`src/rtl/estufa_ctrl.sv`:
```
// rtl/estufa_ctrl.sv - greenhouse climate FSM with minimum run time, dead time and filtered sensor fault
// Heater/cooler/fault are decoded from the state register, so each follows the inputs by one edge.
module estufa_ctrl #(
  parameter int MIN_ON     = 4,
  parameter int DEAD       = 2,
  parameter int FAULT_FILT = 3,
  parameter int CNT_W      = 8
) (
  input  logic       clk_2,
  input  logic       reset,
  input  logic       t1,
  input  logic       t2,
  input  logic       ack,
  output logic       heater,
  output logic       cooler,
  output logic       fault,
  output logic [2:0] state,
  output logic [7:0] n_starts
);

  typedef enum logic [2:0] {
    S_IDLE  = 3'd0,
    S_HEAT  = 3'd1,
    S_COOL  = 3'd2,
    S_DEAD  = 3'd3,
    S_FAULT = 3'd4
  } state_t;

  localparam logic [CNT_W-1:0] RUN_LAST  = CNT_W'(MIN_ON - 1);
  localparam logic [CNT_W-1:0] DEAD_LAST = CNT_W'(DEAD - 1);
  localparam logic [CNT_W-1:0] FILT_LAST = CNT_W'(FAULT_FILT - 1);
  localparam logic [CNT_W-1:0] FILT_MAX  = CNT_W'(FAULT_FILT);
  localparam logic [CNT_W-1:0] CNT_ONE   = CNT_W'(1);

  state_t           state_q, state_d;
  logic [CNT_W-1:0] run_cnt_q, run_cnt_d;
  logic [CNT_W-1:0] dead_cnt_q, dead_cnt_d;
  logic [CNT_W-1:0] bad_cnt_q, bad_cnt_d;
  logic [7:0]       n_starts_q, n_starts_d;

  logic heat_req, cool_req, bad, fault_trip, own_req;

  assign heat_req   = ~t1 & ~t2;
  assign cool_req   =  t1 &  t2;
  assign bad        = ~t1 &  t2;
  assign fault_trip = bad && (bad_cnt_q == FILT_LAST);

  always_ff @(posedge clk_2) begin
    if (reset) begin
      state_q    <= S_IDLE;
      run_cnt_q  <= '0;
      dead_cnt_q <= '0;
      bad_cnt_q  <= '0;
      n_starts_q <= '0;
    end else begin
      state_q    <= state_d;
      run_cnt_q  <= run_cnt_d;
      dead_cnt_q <= dead_cnt_d;
      bad_cnt_q  <= bad_cnt_d;
      n_starts_q <= n_starts_d;
    end
  end

  always_comb begin
    state_d    = state_q;
    run_cnt_d  = run_cnt_q;
    dead_cnt_d = dead_cnt_q;
    n_starts_d = n_starts_q;
    own_req    = (state_q == S_HEAT) ? heat_req : cool_req;
    if (bad) begin
      bad_cnt_d = (bad_cnt_q == FILT_MAX) ? bad_cnt_q : bad_cnt_q + CNT_ONE;
    end else begin
      bad_cnt_d = '0;
    end

    // The fault filter pre-empts every other transition, including an unfinished run.
    if (fault_trip && state_q != S_FAULT) begin
      state_d = S_FAULT;
    end else begin
      case (state_q)
        S_IDLE: begin
          if (heat_req || cool_req) begin
            state_d    = heat_req ? S_HEAT : S_COOL;
            run_cnt_d  = '0;
            n_starts_d = n_starts_q + 8'd1;
          end
        end
        S_HEAT, S_COOL: begin
          if (run_cnt_q == RUN_LAST) begin
            if (!own_req) begin
              state_d    = S_DEAD;
              dead_cnt_d = '0;
            end
          end else begin
            run_cnt_d = run_cnt_q + CNT_ONE;
          end
        end
        S_DEAD: begin
          if (dead_cnt_q == DEAD_LAST) begin
            state_d = S_IDLE;
          end else begin
            dead_cnt_d = dead_cnt_q + CNT_ONE;
          end
        end
        S_FAULT: begin
          if (ack && !bad) begin
            state_d   = S_IDLE;
            bad_cnt_d = '0;
          end
        end
        default: state_d = S_IDLE;
      endcase
    end
  end

  always_comb begin
    heater   = (state_q == S_HEAT);
    cooler   = (state_q == S_COOL);
    fault    = (state_q == S_FAULT);
    state    = state_q;
    n_starts = n_starts_q;
  end

endmodule

```
`config.mk`:
```
export PLATFORM = asap7
export DESIGN_NAME = estufa_ctrl
export DESIGN_NICKNAME = d
export VERILOG_FILES = /design/src/rtl/estufa_ctrl.sv
export SDC_FILE = /design/constraint.sdc
export NUM_CORES = 1
export LEC_CHECK = 0
export ABC_AREA = 0
export BUFFER_PORTS_ARGS = -buffer_cell BUFx4_ASAP7_75t_R
export CAP_MARGIN = 20
export CORE_ASPECT_RATIO = 1.25
export CORE_MARGIN = 1.5
export CORE_UTILIZATION = 40
export CORNER = BC
export DETAILED_ROUTE_END_ITERATION = 12
export PLACE_DENSITY = 0.67
export REMOVE_ABC_BUFFERS = 1
export SYNTH_ARGS = -nofsm -noshare
export SYNTH_HDL_FRONTEND = slang
export SYNTH_SLANG_ARGS = --single-unit
```
`constraint.sdc`:
```
# times in ps, capacitances in fF
create_clock -name clk_2 -period 460 [get_ports clk_2]
set_input_delay 46 -clock clk_2 [delete_from_list [all_inputs] [get_ports clk_2]]
set_output_delay 46 -clock clk_2 [all_outputs]
set_load 5 [all_outputs]
```
==> results of run 1 <==
## where the power goes
group	total (mW)	internal (mW)	leakage (nW)	switching, mW
Sequential	0.145	0.128	5.76	0.0175
Combinational	0.220	0.105	15.2	0.115
Clock	0.0768	0.0357	0.582	0.0410
Total	0.442	0.268	21.5	0.174
## cell families (layout without fill, tap and decap cells)
family | count (synthesis) | after routing
flops | 35 | 35
compound gates | 39 | 39
buf+inv | 44 | 61
xor+xnor | 4 | 4
simple gates | 126 | 126
## worst max path at each step
stage                                endpoint  slack (ps)  depth (start not counted)
detailed placement  run_cnt_q[6]$_SDFFE_PP0P_         230                          6
finish              run_cnt_q[6]$_SDFFE_PP0P_         232                          6
CTS                 run_cnt_q[6]$_SDFFE_PP0P_         233                          6
global route        run_cnt_q[6]$_SDFFE_PP0P_         225                          6
global placement    run_cnt_q[6]$_SDFFE_PP0P_         232                          6
floorplan           run_cnt_q[6]$_SDFFE_PP0P_         237                          6
## registers in the layout (all words and copies together), names as in the netlist
signal / cells
bad_cnt_q: 8
dead_cnt_q: 8
n_starts: 8
run_cnt_q: 8
state: 3
## worst max-delay path: stages, from the launching register on
cell and delay [ps]:
DFFHQNx1 67, NAND2x2 22, OR2x6 22, INVx4 5, OR5x1 52, AND2x4 27, AO33x2 28
## per-stage QoR
step                  util  total power, mW
floorplan                -           0.3342
global placement    0.4548           0.3683
detailed placement  0.4548           0.3689
CTS                 0.4655           0.4427
global route        0.4655           0.4561
finish              0.4655           0.4418
## metal layers
metal	global-route usage	up-vias	share of wire
M1	-	916	-
M2	0.1132	1204	0.39
M3	0.1062	103	0.51
M4	0.01707	15	0.073
M5	0.01543	0	0.025
M6	0	0	0
M7	0	-	0
## cells in the final DEF, fill, tap and decap left out, types with 2 or more instances in the layout
cell type,instances
OR4x1,16
BUFx4,18
OR5x1,3
AO31x2,2
AND4x1,10
AOI21x1,2
AND5x1,4
DFFHQNx1,35
BUFx2,5
OAI21x1,5
AO21x1,3
OR3x1,17
AND2x2,15
OA21x2,9
NOR2x1,7
NAND2x1,19
AOI221x1,3
AND3x1,21
OA211x2,4
OR2x2,7
INVx1,33
NAND3x1,2
AO32x1,6
XOR2x2,3
## layout make-up
class | instances | area, sq um | area share
inverter | 35 | 1.589 | 0.04646
timing repair buffer | 18 | 1.837 | 0.05371
clock buffer | 7 | 0.7144 | 0.02089
multi-input combinational | 169 | 17.74 | 0.5188
clock inverter | 1 | 0.07290 | 0.002131
tap | 70 | 2.041 | 0.05968
sequential | 35 | 10.21 | 0.2984
==> impl_metrics.toml, run 1 <==
[status]
status = "completed"

[setup_path]
ff2ff_path_depth = 6
r2r-start = "state[0]$_SDFFE_PP0P_"
crit_path_end_kind = "flip-flop"
start_kind = "flip-flop"
rr_endpoint = "run_cnt_q[6]$_SDFFE_PP0P_"
r2r_slack_ps = 232
critPathArrivalTime_ps = 266
worstSetupPathType = "flip-flop to flip-flop"
startpoint = "state[0]$_SDFFE_PP0P_"
critPathRequiredTime_ps = 498
worstPathMaxFanout = 10

[synth]
synth.area.top_cells = "DFFHQNx1, AND3x1, NAND2x1, OR4x1, OR3x1"
avgSynthCellArea_sq_um = 0.1229
synth_top_area_cell = "DFFHQNx1"
synth_compound_area_frac = 0.1651
synth.most_common_cell = "DFFHQNx1"
synthCells = 248
synthFlopType = "DFFHQNx1"
synth_area_sq_um = 30.47
ys_warn_count = 1
synth_top_area_frac = 0.3349
yosys_register_bits = 35
yosys.area_share.xor_xnor = 0.02153
synth-async-reset-ratio = 0
synthAdderAreaFrac = 0
synth-simple-area-share = 0.3957
yosysSeqAreaShare = 0.3349
synth_comb_area_leader = "simple AND/OR/NAND/NOR gates"
ys_top_cells_by_count = "DFFHQNx1, INVx1, AND3x1"
synthDistinctLibCells = 39

[clock_tree]
ctsHoldBuffers = 0
cts_resized = 0
clk_pin_slew_ps = 27
clock_latency_ps = 39
ctsRootBufferMaster = "BUFx2"
postCtsSetupRepairBufs = 0
cts_sinks = 35
cts_max_path_buffers = 2
numCtsBuffers = 5
cts_max_level = 2
cts_tree = "built"

[routing]
dr_wl_m3_um = 285
wl_um = 558
drc = 0
vias_per_cell = 6.681
post_drt_wl_per_cell_um = 1.666
ant_nets = 0
first_pass_iters = 2
num_vias = 2238
drtIter0Drc = 58
wl_m2_um = 215
wl_m4_um = 41

[sta]
clock_skew_ps = 3.568
finalHoldViolations = 0
whs_ps = 22.53
period_needed_ps = 227.8
period_share = 0.4952
layout_setup_ws_ps = 232.2
timing.slew.headroom = 0.6069
timing.final.max_slew_violations = 0
rsz0062_at_grt = "no"
worstMarginPinSlew_ps = 125.8
fin_tns_setup_ps = 0
setup_violations = 0
fmax_mhz = 4390

[min_path]
hold_class = "input pin to flip-flop"
hold_depth = 2
hp-start = "reset"
hold-path-endpoint = "state[2]$_SDFFE_PP0P_"

[global_route]
overflow = 0
grt_use_total = 0.05190
grt_pass1_vias = 2110
grt_pass1_wl_um = 942
grt_start_max_net_pins = 27

[placement]
place_area_sq_um = 33.42
dpl.cell_count = 327
place_congestion = 0.5007
hpwl_um = 408.9
portBuffers = 18
preCtsSetupSlack_ps = 229.6

[floorplan]
ios = 19
start_util = 0.4147
dieArea_sq_um = 137.9
placementRows = 35
core_sq_um = 73.48
fp.dieH_um = 12.76
die_w_um = 10.81

[layout]
nFillCells = 397
drive_gt1_frac = 0.2792
area_delta_synth_final_pct = 12.25
final_cell_area_sq_um = 34.20
antennaDiodeCount = 0
stdcell_count = 335
nets = 269

[power_and_ir_drop]
p_leak_nw = 21.53
ir_drop_uv = 3173
p_per_area_nw_per_um2 = 12920

[job]
cap_violations = 0
No activity file was read; power rests on OpenSTA's default activity.
==> inputs of run 2 (changes only) <==
--- a/config.mk
+++ b/config.mk
@@ -5,7 +5,7 @@
 export SDC_FILE = /design/constraint.sdc
 export NUM_CORES = 1
 export LEC_CHECK = 0
-export ABC_AREA = 0
+export ABC_AREA = 1
 export BUFFER_PORTS_ARGS = -buffer_cell BUFx4_ASAP7_75t_R
 export CAP_MARGIN = 20
 export CORE_ASPECT_RATIO = 1.25
@@ -13,7 +13,7 @@
 export CORE_UTILIZATION = 40
 export CORNER = BC
 export DETAILED_ROUTE_END_ITERATION = 12
-export PLACE_DENSITY = 0.67
+export PLACE_DENSITY = 0.69
 export REMOVE_ABC_BUFFERS = 1
 export SYNTH_ARGS = -nofsm -noshare
 export SYNTH_HDL_FRONTEND = slang
==> constraint.sdc (replaced) <==
# times in ps, capacitances in fF
create_clock -name clk_2 -period 190 [get_ports clk_2]
set_input_delay 19 -clock clk_2 [delete_from_list [all_inputs] [get_ports clk_2]]
set_output_delay 19 -clock clk_2 [all_outputs]
set_load 5 [all_outputs]
==> run 2 against run 1 <==
  * Non-clock buffer count is 32 higher
  * Wire length is 4.7% higher
  * Sequential share of layout area is 6.8 points lower
  * Largest cell class unchanged
  * Largest power group unchanged
  * Highest routed layer unchanged
==> impl_metrics.toml, run 2 <==
[status]
status = "completed"

[clock_tree]
clk_pin_slew_ps = 27
cts_sinks = 35
cts_max_level = 2
numCtsBuffers = 5
cts_tree = "built"
cts_max_path_buffers = 2
clock_latency_ps = 39
ctsRootBufferMaster = "BUFx2"

[layout]
drive_gt1_frac = 0.3014
area_delta_synth_final_pct = 19.39
nFillCells = 481
multiInputGateArea_sq_um = 23.47
final_cell_mix = "NAND2x1, INVx1, DFFHQNx1"
final_common_cell = "NAND2x1"
antennaDiodeCount = 0
final_cell_area_sq_um = 44.26
ff_latch_area_sq_um = 10.21
nets = 369

[floorplan]
ios = 19
fp.dieH_um = 13.76
die_w_um = 11.61
dieArea_sq_um = 159.8
core_sq_um = 90.41
start_util = 0.4101
placementRows = 39

[synth]
yosysSeqAreaShare = 0.2753
ys_warn_count = 1
ys_top_cells_by_count = "NAND2x1, INVx1, DFFHQNx1"
synth-async-reset-ratio = 0
avgSynthCellArea_sq_um = 0.1181
synthFlopType = "DFFHQNx1"
yosys_register_bits = 35
synthDistinctLibCells = 28
synthCells = 314
synth.area.top_cells = "DFFHQNx1, NAND2x1, AOI21x1, NOR2x1, INVx1"
synth_top_area_frac = 0.2753
synth_top_area_cell = "DFFHQNx1"
synth_area_sq_um = 37.08
synth.most_common_cell = "NAND2x1"

[global_route]
grt_pass1_vias = 2402
overflow = 0
grt_pass1_wl_um = 1009
grt_use_total = 0.04701
grt_start_max_net_pins = 13

[placement]
portBuffers = 18
place_congestion = 0.5160
place_area_sq_um = 42.94
hpwl_um = 473.5

[setup_path]
crit_path_end_kind = "flip-flop"
ff2ff_path_depth = 10
critPathRequiredTime_ps = 218
rr_endpoint = "dead_cnt_q[6]$_SDFFE_PP0P_"
worstPathMaxFanout = 8
critPathArrivalTime_ps = 215
r2r-start = "state[2]$_SDFFE_PP0P_"
start_kind = "flip-flop"
worstSetupPathType = "flip-flop to flip-flop"
r2r_slack_ps = 3

[power_and_ir_drop]
p_per_area_nw_per_um2 = 27370
ir_drop_uv = 7271
total_power_mw = 1.211
p_leak_nw = 30.00

[routing]
drtIter0Drc = 44
num_vias = 2400
post_drt_wl_per_cell_um = 1.318
ant_nets = 0
vias_per_cell = 5.418
first_pass_iters = 3
drc = 0
wl_um = 584

[sta]
period_share = 0.9835
fmax_mhz = 5352
finalHoldViolations = 0
setup_violations = 0
clock_skew_ps = 3.485
period_needed_ps = 186.9
rsz0062_at_grt = "yes"
timing.slew.headroom = 0.8684
timing.final.max_slew_violations = 0
worstMarginPinSlew_ps = 42.10

[min_path]
hold_depth = 3
hp-start = "reset"
hold_class = "input pin to flip-flop"
hold-path-endpoint = "n_starts[6]$_SDFFE_PP0P_"

[job]
cap_violations = 0
==> run 2: cell types whose count changed after synthesis, moves of 6 or more <==
| cell | previous run | this run |
|---|---|---|
| AOI21x1 | 2 | 26 |
| OAI21x1 | 5 | 11 |
| NOR2x1 | 7 | 30 |
| OR3x1 | 17 | 0 |
| NAND2x1 | 19 | 63 |
| AO21x1 | 3 | 12 |
| OR4x1 | 16 | 1 |
| INVx1 | 33 | 46 |
| NAND3x1 | 2 | 8 |
| NOR2x2 | 0 | 9 |
| AO32x1 | 6 | 0 |
| AND4x1 | 10 | 1 |
==> run 2: cell families after synthesis <==
| family | after synthesis | synth area share |
|---|---|---|
| buf+inv | 59 | 0.09320 |
| xor+xnor | 4 | 0.01730 |
| simple gates | 158 | 0.4428 |
| flops | 35 | 0.2753 |
| compound gates | 58 | 0.1715 |
==> run 2: timing repair <==
item / CTS / global route
pin swaps: 6 / 4
hold endpoints to repair: 2 / 0
setup endpoints to repair: 4 / 14
setup buffers: 1 / 3
hold buffers: 1 / 0
resized for setup: 0 / 2
==> run 2: critical path, cell delays in order (launching register included) <==
cell	delay (ps)
DFFHQNx1	42
BUFx6f	18
NAND2x2	9
BUFx3	15
NOR2x2	9
NOR2x2	13
NOR2x2	11
NOR2x2	10
NAND3x2	24
NAND2x1	11
AOI21x1	8
==> run 2: how the worst max path moves through the flow <==
stage | from | to | slack, ps | depth (start not counted)
after global routing | state[2]$_SDFFE_PP0P_ | dead_cnt_q[4]$_SDFFE_PP0P_ | -5 | 10
after CTS | state[2]$_SDFFE_PP0P_ | dead_cnt_q[6]$_SDFFE_PP0P_ | 0.3 | 10
final | state[2]$_SDFFE_PP0P_ | dead_cnt_q[6]$_SDFFE_PP0P_ | 3 | 10
after detailed placement | state[0]$_SDFFE_PP0P_ | dead_cnt_q[7]$_SDFFE_PP0P_ | 0.7 | 9
after floorplan | state[1]$_SDFFE_PP0P_ | run_cnt_q[7]$_SDFFE_PP0P_ | -37 | 8
after global placement | state[1]$_SDFFE_PP0P_ | dead_cnt_q[7]$_SDFFE_PP0P_ | 3 | 9
==> run 2: area by class of cell <==
type / count / area share
multi-input cells: 220 / 0.5303
repair buffers: 50 / 0.1136
well taps: 78 / 0.05138
clock inverters: 1 / 0.001647
flip-flops and latches: 35 / 0.2306
inverters: 52 / 0.05632
clock buffers: 7 / 0.01614
==> run 2: power breakdown <==
| part | total [mW] | internal, mW | switching (mW) |
|---|---|---|---|
| Sequential | 0.323 | 0.310 | 0.0131 |
| Clock | 0.190 | 0.0866 | 0.103 |
| Combinational | 0.699 | 0.267 | 0.431 |
| Total | 1.21 | 0.664 | 0.547 |
==> run 2: layer usage <==
layer	GRT usage	up-vias	wire, um
M7	0	-	0
M6	0	0	0
M5	0.01179	0	9
M4	0.01667	14	31
M3	0.1054	56	313
M2	0.09233	1255	228
M1	-	1075	-
==> run 2: through the flow <==
| stage | setup WS (ps) | setup TNS [ps] | util | std cells | hold WS, ps |
|---|---|---|---|---|---|
| floorplan | -37.41 | -498.3 | - | 307 | 13.73 |
| global placement | 2.769 | 0 | 0.4749 | 430 | 38.71 |
| detailed placement | 0.7265 | 0 | 0.4749 | 430 | 39.01 |
| CTS | 0.2804 | 0 | 0.4854 | 440 | 5.209 |
| global route | -4.771 | -29.48 | 0.4896 | 443 | 4.875 |
| finish | 3.141 | 0 | 0.4896 | 443 | 6.210 |
